===== config.mk =====
export PLATFORM = asap7
export DESIGN_NAME = alu_bist
export DESIGN_NICKNAME = d
export VERILOG_FILES = /design/src/rtl/alu_bist_pkg.sv /design/src/rtl/alu_bist_misr.sv /design/src/rtl/alu_bist.sv
export SDC_FILE = /design/constraint.sdc
export NUM_CORES = 1
export LEC_CHECK = 0
export ABC_AREA = 1
export ABC_CLOCK_PERIOD_IN_PS = 275
export BUFFER_PORTS_ARGS = -buffer_cell BUFx4_ASAP7_75t_R
export CORE_ASPECT_RATIO = 1.5
export CORE_MARGIN = 1.2
export CORE_UTILIZATION = 58
export CORNER = BC
export DETAILED_ROUTE_END_ITERATION = 10
export PLACE_DENSITY = 0.83
export SLEW_MARGIN = 5
export SYNTH_ARGS = -nofsm -noshare
export SYNTH_HDL_FRONTEND = slang
export SYNTH_SLANG_ARGS = --single-unit

===== constraint.sdc =====
# times in ps, capacitances in fF
create_clock -name clk -period 275 [get_ports clk]
set_input_delay 27.5 -clock clk [delete_from_list [all_inputs] [get_ports clk]]
set_output_delay 27.5 -clock clk [all_outputs]
set_load 1 [all_outputs]

===== src/rtl/alu_bist_pkg.sv =====
// Shared types and constants for the ALU built-in self-test controller.
package alu_bist_pkg;

    typedef enum logic [1:0] {
        IDLE  = 2'd0,
        RUN   = 2'd1,
        DRAIN = 2'd2,
        DONE  = 2'd3
    } state_e;

    localparam logic [15:0] DEF_POLY = 16'h1021;
    localparam logic [15:0] DEF_SEED = 16'hFFFF;

    // Width of the {sel,a,b} pattern counter for a given operand width.
    function automatic int pat_width(input int width);
        return 32'sd2 * width + 32'sd3;
    endfunction

endpackage


===== src/rtl/alu_bist_misr.sv =====
// Multiple-input signature register: folds one data word per enabled cycle
// into a Galois-style LFSR signature; srst reloads the seed.
module alu_bist_misr
    import alu_bist_pkg::*;
#(
    parameter int              SIG_W = 16,
    parameter int              DW    = 8,
    parameter logic [SIG_W-1:0] POLY = SIG_W'(DEF_POLY),
    parameter logic [SIG_W-1:0] SEED = SIG_W'(DEF_SEED)
) (
    input  logic             clk,
    input  logic             rst,
    input  logic             srst,
    input  logic             en,
    input  logic [DW-1:0]    data,
    output logic [SIG_W-1:0] sig,
    output logic [SIG_W-1:0] sig_nxt
);

    logic [SIG_W-1:0] sig_r;

    function automatic logic [SIG_W-1:0] misr_step(input logic [SIG_W-1:0] cur,
                                                   input logic [DW-1:0]    din);
        logic [SIG_W-1:0] fb_s;
        if (cur[SIG_W-1]) begin
            fb_s = POLY;
        end else begin
            fb_s = '0;
        end
        return (cur << 1'b1) ^ fb_s ^ SIG_W'(din);
    endfunction

    // Next signature; data is only looked at when enabled so idle X cannot leak in.
    always_comb begin
        sig_nxt = sig_r;
        if (en) begin
            sig_nxt = misr_step(sig_r, data);
        end else begin
            sig_nxt = sig_r;
        end
    end

    // Signature register.
    always_ff @(posedge clk or negedge rst) begin
        if (!rst) begin
            sig_r <= SEED;
        end else if (srst) begin
            sig_r <= SEED;
        end else begin
            sig_r <= sig_nxt;
        end
    end

    assign sig = sig_r;

endmodule


===== src/rtl/alu_bist.sv =====
// BIST controller for the ALU: walks every {sel,a,b} pattern, compresses the
// responses into a MISR and flags pass/fail against a golden signature.
module alu_bist
    import alu_bist_pkg::*;
#(
    parameter int               WIDTH  = 8,
    parameter int               LAT    = 0,
    parameter int               SIG_W  = 16,
    parameter logic [SIG_W-1:0] POLY   = SIG_W'(DEF_POLY),
    parameter logic [SIG_W-1:0] SEED   = SIG_W'(DEF_SEED),
    parameter logic [SIG_W-1:0] GOLDEN = '0
) (
    input  logic               clk,
    input  logic               rst,
    input  logic               start,
    output logic [WIDTH-1:0]   alu_a,
    output logic [WIDTH-1:0]   alu_b,
    output logic [2:0]         alu_sel,
    input  logic [WIDTH-1:0]   alu_out,
    output logic               busy,
    output logic               done,
    output logic               pass,
    output logic [SIG_W-1:0]   signature,
    output logic [2*WIDTH+3:0] pat_count
);

    localparam int PW = pat_width(WIDTH);
    localparam int CW = PW + 1;
    localparam logic [PW-1:0] CNT_ONE = {{(PW-1){1'b0}}, 1'b1};
    localparam logic [CW-1:0] PC_ONE  = {{(CW-1){1'b0}}, 1'b1};

    state_e           state_r, state_s;
    logic [PW-1:0]    cnt_r;
    logic [CW-1:0]    pat_count_r;
    logic             busy_r, done_r, pass_r;
    logic             issue_s, absorb_s, rest_s, last_s, start_s;
    logic [SIG_W-1:0] sig_nxt_s;

    assign issue_s = (state_r == RUN);
    assign last_s  = (cnt_r == {PW{1'b1}});
    assign start_s = start && ((state_r == IDLE) || (state_r == DONE));

    // The delay line lines issue-valid up with the ALU's response latency.
    generate
        if (LAT == 0) begin : g_nopipe
            assign absorb_s = issue_s;
            assign rest_s   = 1'b0;
        end else begin : g_pipe
            logic [LAT-1:0] vpipe_r;

            // Valid delay line, cleared on reset and on each accepted start.
            always_ff @(posedge clk or negedge rst) begin
                if (!rst) begin
                    vpipe_r <= '0;
                end else if (start_s) begin
                    vpipe_r <= '0;
                end else begin
                    vpipe_r <= (vpipe_r << 1'b1) | LAT'(issue_s);
                end
            end

            assign absorb_s = vpipe_r[LAT-1];
            // Anything still in flight besides the response absorbed this edge.
            assign rest_s   = |(vpipe_r << 1'b1);
        end
    endgenerate

    // State register.
    always_ff @(posedge clk or negedge rst) begin
        if (!rst) begin
            state_r <= IDLE;
        end else begin
            state_r <= state_s;
        end
    end

    // Next-state logic.
    always_comb begin
        state_s = state_r;
        case (state_r)
            IDLE: begin
                if (start) state_s = RUN;
                else       state_s = IDLE;
            end
            RUN: begin
                if (last_s) state_s = (LAT == 0) ? DONE : DRAIN;
                else        state_s = RUN;
            end
            DRAIN: begin
                if (!rest_s) state_s = DONE;
                else         state_s = DRAIN;
            end
            DONE: begin
                if (start) state_s = RUN;
                else       state_s = DONE;
            end
            default: state_s = IDLE;
        endcase
    end

    // Pattern counter; holds at all-ones once the last pattern is issued.
    always_ff @(posedge clk or negedge rst) begin
        if (!rst) begin
            cnt_r <= '0;
        end else if (start_s) begin
            cnt_r <= '0;
        end else if (issue_s && !last_s) begin
            cnt_r <= cnt_r + CNT_ONE;
        end else begin
            cnt_r <= cnt_r;
        end
    end

    // Absorbed-response counter.
    always_ff @(posedge clk or negedge rst) begin
        if (!rst) begin
            pat_count_r <= '0;
        end else if (start_s) begin
            pat_count_r <= '0;
        end else if (absorb_s) begin
            pat_count_r <= pat_count_r + PC_ONE;
        end else begin
            pat_count_r <= pat_count_r;
        end
    end

    // Status flags; pass is judged on the signature produced by the final absorb.
    always_ff @(posedge clk or negedge rst) begin
        if (!rst) begin
            busy_r <= 1'b0;
            done_r <= 1'b0;
            pass_r <= 1'b0;
        end else if (start_s) begin
            busy_r <= 1'b1;
            done_r <= 1'b0;
            pass_r <= 1'b0;
        end else if ((state_s == DONE) && (state_r != DONE)) begin
            busy_r <= 1'b0;
            done_r <= 1'b1;
            pass_r <= (sig_nxt_s == GOLDEN);
        end else begin
            busy_r <= busy_r;
            done_r <= done_r;
            pass_r <= pass_r;
        end
    end

    alu_bist_misr #(
        .SIG_W (SIG_W),
        .DW    (WIDTH),
        .POLY  (POLY),
        .SEED  (SEED)
    ) u_misr (
        .clk     (clk),
        .rst     (rst),
        .srst    (start_s),
        .en      (absorb_s),
        .data    (alu_out),
        .sig     (signature),
        .sig_nxt (sig_nxt_s)
    );

    assign alu_sel   = cnt_r[2*WIDTH+2:2*WIDTH];
    assign alu_a     = cnt_r[2*WIDTH-1:WIDTH];
    assign alu_b     = cnt_r[WIDTH-1:0];
    assign busy      = busy_r;
    assign done      = done_r;
    assign pass      = pass_r;
    assign pat_count = pat_count_r;

endmodule


# Yosys cells after proc, flatten, opt, wreduce, memory -nomap -nowiden
# Cells that the tools add are included.
[totals] ram_bits=0 mem_count=0 input_bits=11 latchBits=0 register_bits=60 mem_bits_ro=0
[classes] eq_ne=6 div=0 mul=0 n_reduce_logical=10 muxes=18 shift=0 n_bitwise=2 order_cmp=0 n_addsub=2
[op_table] cell="$mux 16" count=3
[op_table] cell="$mux 20" count=2
[op_table] cell="$mux 19" count=2
[op_table] cell="$add 20x1->20 const B" count=1
[op_table] cell="$add 19x1->19 const B" count=1
[op_table] cell="$eq 19x19->1 const B" count=1
[op_table] cell="$logic_not 16->1" count=1
[op_table] cell="$xor 16x16->16" count=1
[op_table] cell="$xor 16x8->16" count=1
[op_table] cell="$mux 13" count=1
[op_table] cell="$pmux 2 s4" count=1
[op_table] cell="$mux 1" count=7
[op_table] cell="$eq 2x2->1 const B" count=3
[op_table] cell="$reduce_bool 2->1" count=3
[op_table] cell="$mux 2" count=2
[op_table] cell="$logic_and 1x1->1" count=3
[op_table] cell="$eq 2x1->1 const B" count=1
[op_table] cell="$logic_not 2->1" count=1
[op_table] cell="$ne 2x2->1 const B" count=1
[op_table] cell="$logic_not 1->1" count=1
[op_table] cell="$logic_or 1x1->1" count=1

# Longest topological paths before layout
# Gate-level depths: netlist (run 1).
[depth] ltp_word=8 depth_mapped=10

# By module
# From an unflattened synthesis (run 1), not the netlist that was laid out.
[hier_totals] cells_unflattened=458 area_unflattened_um2=58.991
[modules_own_cells] mod="alu_bist" cells_each=335 n_inst=1 area_each_um2=43.405
[modules_own_cells] mod="alu_bist_misr" cells_each=123 n_inst=1 area_each_um2=15.586

# Worst setup path after synthesis (run 1)
# Ideal clock, no wire load.
[synth_timing] path_type="register -> register" startpoint="reg cnt_r[0]" endpoint="reg cnt_r[0]" stages_incl_launch_ff=9 setup_time_ps=14.7 path_buffers=1 path_slack_ps=70.6 arrival_ps=189.7 synth_period_minus_slack_ps=204.4 path_cell_list="DFFASRHQNx1 NOR2x2 NAND2x2 NOR2x2 NAND3x2 NOR2x2 NOR2x2 BUFx6f AO21x2"
[synth_via] elab_chain_cells=4 elab_cells_between_ends=7 cone_classes="add/sub: 1; eq/ne: 1; mux: 2; reduce/logical: 3"
[synth_lines] element="from (decl)" line_no="alu_bist.sv:33" rtl="logic [PW-1:0] cnt_r;"
[synth_lines] element="from (signal assigned)" line_no="alu_bist.sv:108" rtl="cnt_r <= cnt_r + CNT_ONE;"
[synth_lines] element="from (signal assigned)" line_no="alu_bist.sv:110" rtl="cnt_r <= cnt_r;"
[synth_lines] element="branches (longest 4 deep; another with $add 19x1->19)"
# Several ways; the timed one is not identified. The select of a mux whose other input is x is not followed.
# A chain may end at the register's enable or synchronous reset.

# Worst setup path after layout (run 1)
[layout_timing] startpoint="reg cnt_r[0]" endpoint="reg cnt_r[15]"
# Same word-level chain as after synthesis.

==> impl_results.md, run 1 <==
- Status: complete, no violations
- CP required: 316 ps
- Xor and xnor area share after synthesis: 7.281%
- Largest area contributor in the netlist: DFFASRHQNx1
- Most frequent cells in the layout: 77 x BUFx4, 72 x INVx1, 60 x DFFASRHQNx1, 60 x TIEHIx1, 50 x NOR2x1
- Drt pass-1 iters: 4
- Die width: 10.36 um
- Core area: 91.53 um2
- Worst-Margin Slew: 140.5 ps
- Largest family of logic cells by synthesized area: simple AND/OR/NAND/NOR gates
- Switching Share: 34.54%
- HPWL after detailed placement: 801.5 um
- Cell Count, Final, Fillers Out: 629
- Setup Crit Path Kind: flop to flop
- Synthesized area: 55.07 um2
- Layout net count: 550
- Asr flop ratio synth: 100.0%
- Clock Path Buffers: 2
- Relative slew margins: 56.08%
- Post-Place Cells: 613
- IO Port Bufs: 68
- Global placer's final weighted congestion: 0.5457
- DRT antenna net count: 0
- Synth Area per Inst: 0.1360 um2
- Distinct cells, synth: 35
- Final WL: 1038 um
- Comb pwr share: 45.1%
- Synth Instances: 405
- Share of cells above drive strength 1: 29.47%
- Power share of the sequential group: 34.9%
- Total track usage: 8.774%
- WL per Instance: 1.650 um
- Simple-gate portion of the synthesized area: 25.02%
- Final setup margin: 39.76 ps
- Die area: 148.4 um2
- Power Dens Cells: 20,890 nW/um2
- First-pass GRT wire length: 1700 um
- RSZ-0062 raised after global routing: no
- Ant diodes: 0
- Register area share after synthesis: 41.30%
- Clock Latency Late Sink: 46 ps
- Clock sink count: 60
- Final hold violations: 0
- DRC: 0
- Complex-gate fraction of the synthesized area: 18.37%
- Flops & latches, synth: 60
- Post-synth top area share: 41.30%
- Total gr overflow: 0
- Post-CTS sizing: 0
- Worst-path clk slew: 14 ps
- Clock share of power: 19.9%
- Routed vias: 3,778
- Leakage power: 35.56 nW
- Area delta synth->final: 24.49%
- Crit. End Element: flop
- Post-route setup TNS: 0 ps
- Post-DR vias/cell: 6.006
- TritonCTS clock tree: done
- Root Driver: BUFx4
- Primary FF master, synth: DFFASRHQNx1
- Fmax: 4251 MHz
- Fillers: 495
- Num ports: 69
- Worst-path maximum fanout: 19
- Die Span Y: 14.33 um
- CTS Hold Bufs: 0
- Place WS: 41.24 ps
- Max-slew violations: 0
- Post-synthesis adder-cell area fraction: 0%
- Yosys warnings: 1
- Most common cell after layout, fill and taps aside: BUFx4
- Arr. time, crit path: 276 ps
- DR iter-0 viols: 78
- Setup bufs post-CTS: 0
- Int Pwr: 0.9374 mW
- Htree depth: 3
- Class of the most critical hold timing path: input pin to async pin
- # rows: 43
- Maximum vdd ir drop: 8136 uV
- Period utilisation layout: 85.54%
- Largest net degree at the start of global routing: 61
- Final setup vio count: 0
- Vias in the first global route: 3,665
- Clock Skew: 2.494 ps
- Initial Utilization: 60.16%
- Switching power total: 0.4946 mW
- Largest cells by area after synthesis: DFFASRHQNx1 41%, NOR2x1 7.9%, NAND2x1 7.3%
- Tot Pwr: 1.432 mW
- Fin crit period: 235.2 ps
- Cts bufs inserted: 9
- Crit path launch type: flop
- Max-cap violations: 0
synthesized netlist by cell type, types with 4 or more instances:
| cell type | instances |
|---|---|
| XOR2x2 | 21 |
| NAND2x1 | 46 |
| AO22x2 | 9 |
| AOI21x1 | 9 |
| XNOR2x2 | 4 |
| OAI21x1 | 31 |
| NOR2x2 | 5 |
| NAND3x1 | 4 |
| BUFx3 | 4 |
| AO21x2 | 6 |
| AND3x1 | 14 |
| AND2x2 | 13 |
| INVx1 | 72 |
| DFFASRHQNx1 | 60 |
| AO21x1 | 21 |
| NOR2x1 | 50 |
cells by family after synthesis:
group,Yosys count
flip-flops,60
XOR/XNOR,25
other,1
AND/OR/NAND/NOR,144
AO/OA/AOI/OAI,89
buffers and inverters,86
sequential cells by signal, summed over array words and instances, names as in the netlist:
| name | cells |
|---|---|
| done | 1 |
| state_r | 2 |
| u_misr.sig | 16 |
| busy | 1 |
| pat_count | 20 |
| cnt_r | 19 |
| pass | 1 |
cell type report:
class	instances	area, um2	area share [%]
clock buffers	15	1.925	2.807
flip-flops and latches	60	22.74	33.18
multi-input cells	258	27.91	40.71
well taps	86	2.508	3.658
tie cells	60	2.624	3.828
inverters	76	3.397	4.955
repair buffers	74	7.450	10.87
power groups by stage:
stage / registers (mW) / clock network (mW) / logic (mW)
2_1_floorplan: 0.496 / 0 / 0.441
3_3_place_gp: 0.506 / 0 / 0.644
3_5_place_dp: 0.507 / 0 / 0.649
4_1_cts: 0.501 / 0.288 / 0.652
5_1_grt: 0.507 / 0.299 / 0.679
6_report: 0.500 / 0.286 / 0.646
worst max-delay path, cell delays in order (launching register included):
cell	delay, ps
DFFASRHQNx1	55
NOR2x2	19
NAND2x2	19
NOR2x2	20
NAND3x2	23
OAI21x1	41
AND2x2	31
AO21x2	18
per-layer routing:
| layer | wire (um) | vias up | GRT usage (%) |
|---|---|---|---|
| M1 | - | 1476 | - |
| M2 | 346 | 2052 | 17.18 |
| M3 | 555 | 204 | 18.79 |
| M4 | 96 | 46 | 3.261 |
| M5 | 40 | 0 | 3.483 |
| M6 | 0 | 0 | 0 |
| M7 | 0 | - | 0 |
through the flow:
stage          cell area, um2  util, %  hold slack [ps]
2_1_floorplan           57.65        -            1.708
5_1_grt                 68.56    74.90            4.181
6_report                68.56    74.90            7.464
4_1_cts                 68.48    74.82            1.980
3_3_place_gp            66.56    72.71            39.50
3_5_place_dp            66.56    72.71            39.79
path summary, 6_finish.rpt:
kind / startpoint / end / slack, ps / depth (start not counted)
worst max-delay path: cnt_r[0]$_DFFE_PN0P_ / cnt_r[15]$_DFFE_PN0P_ / 40 / 7
worst min-delay path: rst / pat_count[19]$_DFFE_PN0P_ / 7 / 2
worst max register to register: cnt_r[0]$_DFFE_PN0P_ / cnt_r[15]$_DFFE_PN0P_ / 40 / 7
worst min register to register: done$_DFFE_PN0P_ / done$_DFFE_PN0P_ / 40 / 1
max in group asynchronous: rst / u_misr.sig[12]$_DFF_PN1_ / 196 / 2
min in group clk: start / state_r[0]$_DFF_PN0_ / 8 / 2
Power figures use the tool's default switching activity.
==> run 2: changes to the inputs <==
--- a/config.mk
+++ b/config.mk
@@ -8,11 +8,11 @@
 export ABC_AREA = 1
 export ABC_CLOCK_PERIOD_IN_PS = 275
 export BUFFER_PORTS_ARGS = -buffer_cell BUFx4_ASAP7_75t_R
-export CORE_ASPECT_RATIO = 1.5
-export CORE_MARGIN = 1.2
+export CORE_ASPECT_RATIO = 2
 export CORE_UTILIZATION = 58
 export CORNER = BC
 export DETAILED_ROUTE_END_ITERATION = 10
+export HOLD_SLACK_MARGIN = 6.0
 export PLACE_DENSITY = 0.83
 export SLEW_MARGIN = 5
 export SYNTH_ARGS = -nofsm -noshare
==> run 2 against run 1 <==
- critical path depth stayed put
- sequential cell count stayed put
- non-clock buffer count up 1
- first-iteration DRC count down 10%
- sequential share of layout area fell by 0.15 points
- clock power shrank 11%
- fmax hardly changed
- worst setup slack gained 0.11 ps
- wire length is 1.7% higher
- global-route usage grew 1.1 points
- final cell count grew 2.5%
- power decreased by 1.8%
- critical path type unchanged
- largest cell class unchanged
- highest routed layer unchanged
==> impl_results.md, run 2 (synthesis results as in run 1) <==
- Status: complete, no violations
- DR iter-0 viols: 70 (-10%)
- Core area: 92.58 um2 (+1.1%)
- Crit. End Element: flop
- Ant diodes: 0 (unchanged)
- Final WL: 1056 um (+1.7%)
- Worst-Margin Slew: 144.6 ps (+4.040 ps)
- Clock Latency Late Sink: 45 ps (about the same)
- Largest net degree at the start of global routing: 61 (unchanged)
- First-pass GRT wire length: 1752 um (+3.1%)
- Comb pwr share: 46.2% (+1.1 points)
- Fmax: 4253 MHz (about the same)
- Die width: 8.890 um (-14%)
- Cell Count, Final, Fillers Out: 645 (+2.5%)
- Die Span Y: 15.78 um (+10%)
- RSZ-0062 raised after global routing: no
- Post-CTS sizing: 0 (unchanged)
- Clock Skew: 2.778 ps (+0.2843 ps)
- Most frequent cells in the layout: 77 x BUFx4, 72 x INVx1, 60 x DFFASRHQNx1, 60 x TIEHIx1, 50 x NOR2x1
- Post-DR vias/cell: 5.847 (-2.7%)
- WHS: 4.846 ps (-2.618 ps)
- Final Instance Area: 68.88 um2 (+0.47%)
- Crit path max-delay family: simple AND/OR/NAND/NOR gates
- Placed Instance Area: 67.02 um2 (+0.70%)
- Vias in the first global route: 3,848 (+5.0%)
- Final setup vio count: 0 (unchanged)
- WL per Instance: 1.637 um (-0.79%)
- Worst-path maximum fanout: 19 (unchanged)
- Root Driver: BUFx4
- Post-route setup TNS: 0 ps (unchanged)
- Int Pwr: 0.8994 mW (-4.1%)
- Max-cap violations: 0 (unchanged)
- Clock sink count: 60 (unchanged)
- Post-Place Cells: 627 (+2.3%)
- Period utilisation layout: 85.50% (about the same)
- Slowest Stage Delay on Critical Path: 55 ps (about the same)
- Cts bufs inserted: 9 (unchanged)
- Routed vias: 3,771 (-0.19%)
- Setup bufs post-CTS: 0 (unchanged)
- CTS Hold Bufs: 2 (+2)
- Num ports: 69 (unchanged)
- HPWL after detailed placement: 834.6 um (+4.1%)
- Total gr overflow: 0 (unchanged)
- Critical Path Stages: 7 (unchanged)
- Max-slew violations: 0 (unchanged)
- Drt pass-1 iters: 4 (unchanged)
- CP required: 316 ps (about the same)
- # rows: 50 (+16%)
- CP dominant cell by count: NOR2x2
- Power share of the sequential group: 35.7% (+0.8 points)
- Final setup margin: 39.87 ps (+0.1093 ps)
- Tot Pwr: 1.406 mW (-1.8%)
- Place WS: 43.04 ps (+1.805 ps)
- Global placer's final weighted congestion: 0.5306 (-2.8%)
- Crit path launch type: flop
- Crit-path slowest cell: DFFASRHQNx1
- Clock Path Buffers: 2 (unchanged)
- Fin crit period: 235.1 ps (-0.1093 ps)
- Fin util: 74.39% (-0.50 points)
- Power Dens Cells: 20,420 nW/um2 (-2.2%)
- TritonCTS clock tree: done
- Total track usage: 9.924% (+1.1 points)
- Switching Share: 36.05% (+1.5 points)
- Worst-path clk slew: 16 ps (+2 ps)
- Share of cells above drive strength 1: 29.72% (+0.26 points)
- IO Port Bufs: 68 (unchanged)
- Leakage power: 35.46 nW (-0.29%)
- Maximum vdd ir drop: 4421 uV (-46%)
- Arr. time, crit path: 276 ps (about the same)
- Worst reg2reg path depth: 7 (unchanged)
- Htree depth: 3 (unchanged)
- Relative slew margins: 54.82% (-1.3 points)
- DRT antenna net count: 0 (unchanged)
- Max FFs per register: 20 (unchanged)
- Crit-path cells: NOR2x2 -> NAND2x2 -> NOR2x2 -> NAND3x2 -> OAI21x1 -> AND2x2 -> AO21x2
- Clock share of power: 18.1% (-1.8 points)
- Initial Utilization: 59.48% (-0.68 points)
- Most common cell after layout, fill and taps aside: BUFx4
- Class of the most critical hold timing path: input pin to async pin
- Die area: 140.3 um2 (-5.5%)
- Final hold violations: 0 (unchanged)
- Worst Path Buf+Inv: 0 (unchanged)
- DRC: 0 (unchanged)
- Layout net count: 551 (+0.18%)
- Switching power total: 0.5069 mW (+2.5%)
- Area delta synth->final: 25.07%
- Setup Crit Path Kind: flop to flop
==> run 2: worst paths after layout <==
check,slack (ps),end,start
max in group asynchronous,193,u_misr.sig[12]$_DFF_PN1_,rst
worst max-delay path,40,cnt_r[15]$_DFFE_PN0P_,cnt_r[0]$_DFFE_PN0P_
worst max register to register,40,cnt_r[15]$_DFFE_PN0P_,cnt_r[0]$_DFFE_PN0P_
worst min-delay path,5,cnt_r[3]$_DFFE_PN0P_,rst
worst min register to register,40,done$_DFFE_PN0P_,done$_DFFE_PN0P_
min in group clk,18,state_r[0]$_DFF_PN0_,start
==> run 2: area by class of cell <==
cell class	count	area [um2]
well taps	100	2.916
clock buffers	13	1.473
flip-flops and latches	60	22.74
multi-input cells	258	27.91
tie cells	60	2.624
clock inverters	3	0.2333
fillers	516	23.71
repair buffers	75	7.582
inverters	76	3.397
==> run 2: power by group through the flow <==
| stage | registers, mW | logic (mW) | clock network (mW) |
|---|---|---|---|
| CTS | 0.502 | 0.655 | 0.257 |
| floorplan | 0.496 | 0.441 | 0 |
| global route | 0.508 | 0.680 | 0.268 |
| finish | 0.502 | 0.650 | 0.254 |
| detailed placement | 0.509 | 0.652 | 0 |
| global placement | 0.507 | 0.645 | 0 |
==> run 2: routing by layer <==
layer | routed length [um] | vias to the layer above | GRT usage [%]
M7 | 0 | - | 0
M6 | 0 | 0 | 0
M5 | 41 | 0 | 3.561
M4 | 81 | 44 | 3.179
M3 | 634 | 168 | 24.15
M2 | 298 | 2080 | 16.78
M1 | - | 1479 | -
==> run 3: changes to the inputs <==
--- a/config.mk
+++ b/config.mk
@@ -13,7 +13,7 @@
 export CORNER = BC
 export DETAILED_ROUTE_END_ITERATION = 10
 export HOLD_SLACK_MARGIN = 6.0
-export PLACE_DENSITY = 0.83
+export PLACE_DENSITY_LB_ADDON = 0.3
 export SLEW_MARGIN = 5
 export SYNTH_ARGS = -nofsm -noshare
 export SYNTH_HDL_FRONTEND = slang
==> run 3 against run 2 <==
- worst setup slack worse by 0.34 ps
- combinational power hardly changed
- fmax is 0.14% lower
- clock skew is 0.066 ps lower
- clock power is 13% higher
- sequential power hardly changed
- sequential share of layout area is 0.098 points lower
- final area is 0.30% higher
- via count is 2.7% higher
- final cell count is 0.31% lower
- wire length is 1.6% higher
- critical endpoint is now cnt_r[0]$_DFFE_PN0P_
- largest power group unchanged
- highest routed layer unchanged
==> impl_results.md, run 3 (synthesis results as in run 1) <==
- Crit. End Element: flop
- FF-to-FF Start: cnt_r[0]$_DFFE_PN0P_
- Vias in the first global route: 3,882 (+0.88%)
- Crit path launch type: flop
- Num ports: 69 (unchanged)
- WL per Instance: 1.669 um (+1.9%)
- Relative slew margins: 33.97% (-21 points)
- Final setup vio count: 0 (unchanged)
- Status: complete, no violations
- CP dominant cell by count: NOR2x2
- Worst Path Buf+Inv: 0 (unchanged)
- Most frequent cells in the layout: 77 x BUFx4, 72 x INVx1, 60 x DFFASRHQNx1, 60 x TIEHIx1, 50 x NOR2x1
- Crit path max-delay family: simple AND/OR/NAND/NOR gates
- Htree depth: 3 (unchanged)
- Fin crit period: 235.5 ps (+0.3383 ps)
- Total gr overflow: 0 (unchanged)
- Slowest Stage Delay on Critical Path: 55 ps (about the same)
- Root Driver: BUFx4
- Area delta synth->final: 25.44%
- Die width: 8.890 um (unchanged)
- Most common cell after layout, fill and taps aside: BUFx4
- Cts bufs inserted: 9 (unchanged)
- Max FFs per register: 20 (unchanged)
- Clock sink count: 60 (unchanged)
- IO Port Bufs: 68 (unchanged)
- First-pass GRT wire length: 1754 um (+0.11%)
- Maximum vdd ir drop: 5237 uV (+18%)
- Crit-path cells: NOR2x2 -> NAND2x2 -> NOR2x2 -> NAND3x2 -> OAI21x1 -> AND2x2 -> AO21x2
- Layout net count: 551 (unchanged)
- Largest net degree at the start of global routing: 61 (unchanged)
- WHS: 7.556 ps (+2.711 ps)
- R2R setup slack: 40 ps (about the same)
- Die Span Y: 15.78 um (unchanged)
- RSZ-0062 raised after global routing: no
- Global placer's final weighted congestion: 0.5521 (+4.1%)
- Worst reg2reg path depth: 7 (unchanged)
- Class of the most critical hold timing path: input pin to async pin
- Die area: 140.3 um2 (unchanged)
- Post-DR vias/cell: 6.022 (+3.0%)
- Total track usage: 9.876% (-0.047 points)
- Worst-path maximum fanout: 19 (unchanged)
- Power Dens Cells: 20,870 nW/um2 (+2.2%)
- Final WL: 1073 um (+1.6%)
- CP required: 318 ps (+2 ps)
- Post-route setup TNS: 0 ps (unchanged)
- Fin util: 74.61% (+0.22 points)
- Setup Crit Path Kind: flop to flop
- Arr. time, crit path: 278 ps (+2 ps)
- Fmax: 4247 MHz (-0.14%)
- DRC: 0 (unchanged)
- Routed vias: 3,872 (+2.7%)
- Ant diodes: 0 (unchanged)
- Core area: 92.58 um2 (unchanged)
- Period utilisation layout: 85.63% (+0.12 points)
- Drt pass-1 iters: 4 (unchanged)
- TritonCTS clock tree: done
- Worst-path clk slew: 15 ps (about the same)
- # rows: 50 (unchanged)
- Worst R2R End: cnt_r[0]$_DFFE_PN0P_
- Crit-path slowest cell: DFFASRHQNx1
- Max-cap violations: 0 (unchanged)
- Clock Path Buffers: 2 (unchanged)
- Final hold violations: 0 (unchanged)
- DR iter-0 viols: 42 (-40%)
- Initial Utilization: 59.48% (unchanged)
- Leakage power: 35.74 nW (+0.80%)
- Max-slew violations: 0 (unchanged)
- Clock Skew: 2.713 ps (-0.06556 ps)
- DRT antenna net count: 0 (unchanged)
- HPWL after detailed placement: 850.8 um (+1.9%)
- Share of cells above drive strength 1: 29.47% (-0.26 points)
- Post-CTS sizing: 0 (unchanged)
- Clock Latency Late Sink: 45 ps (about the same)
- Worst-Margin Slew: 211.3 ps (+66.74 ps)
## run 3: cell count changes in the layout (fill, tap and decap cells not counted), sizes merged
cell,change
BUF,+1
INV,-3
## run 3: what timing repair did
action / in CTS / in global routing
hold buffers: 1 / 1
endpoints found under the hold margin: 18 / 2
setup buffers: 0 / 0
setup endpoints to repair: 0 / 0
## run 3: stage by stage
step | power (mW) | std cells | cell area (um2) | setup slack [ps]
after floorplan | 0.9370 | 464 | 57.65 | 70.59
after global placement | 1.153 | 627 | 67.02 | 46.07
after detailed placement | 1.162 | 627 | 67.02 | 41.22
after CTS | 1.448 | 642 | 69.01 | 40.62
after global routing | 1.487 | 643 | 69.08 | 30.24
final | 1.442 | 643 | 69.08 | 39.53
## run 3: power breakdown
part	switching [mW]	internal, mW
clock	0.113	0.175
combinational	0.291	0.361
sequential	0.0964	0.405
total	0.500	0.942
## run 3: tightest hold or removal path, delay by kind of cell
kind     cells  cell delay (ps)
buf+inv      3               52
## run 3: layout make-up
class / count / area, um2
tie cells: 60 / 2.624
flip-flops and latches: 60 / 22.74
repair buffers: 75 / 7.582
fillers: 509 / 23.50
well taps: 100 / 2.916
inverters: 76 / 3.397
clock buffers: 14 / 1.910
multi-input cells: 258 / 27.91
## run 3: layer usage
layer | wire length (um) | vias to the layer above | GRT usage, %
M1 | - | 1477 | -
M2 | 314 | 2150 | 16.99
M3 | 641 | 195 | 24.28
M4 | 76 | 50 | 2.971
M5 | 41 | 0 | 3.082
M6 | 0 | 0 | 0
M7 | 0 | - | 0
## run 3: worst max path at each step
stage	start	end	slack, ps	cells after the start
after floorplan	cnt_r[0]$_DFFE_PN0P_	cnt_r[0]$_DFFE_PN0P_	71	8
after global placement	cnt_r[0]$_DFFE_PN0P_	cnt_r[0]$_DFFE_PN0P_	46	7
after detailed placement	cnt_r[0]$_DFFE_PN0P_	cnt_r[0]$_DFFE_PN0P_	41	7
after CTS	cnt_r[0]$_DFFE_PN0P_	cnt_r[13]$_DFFE_PN0P_	41	7
after global routing	cnt_r[0]$_DFFE_PN0P_	cnt_r[0]$_DFFE_PN0P_	30	7
final	cnt_r[0]$_DFFE_PN0P_	cnt_r[0]$_DFFE_PN0P_	40	7
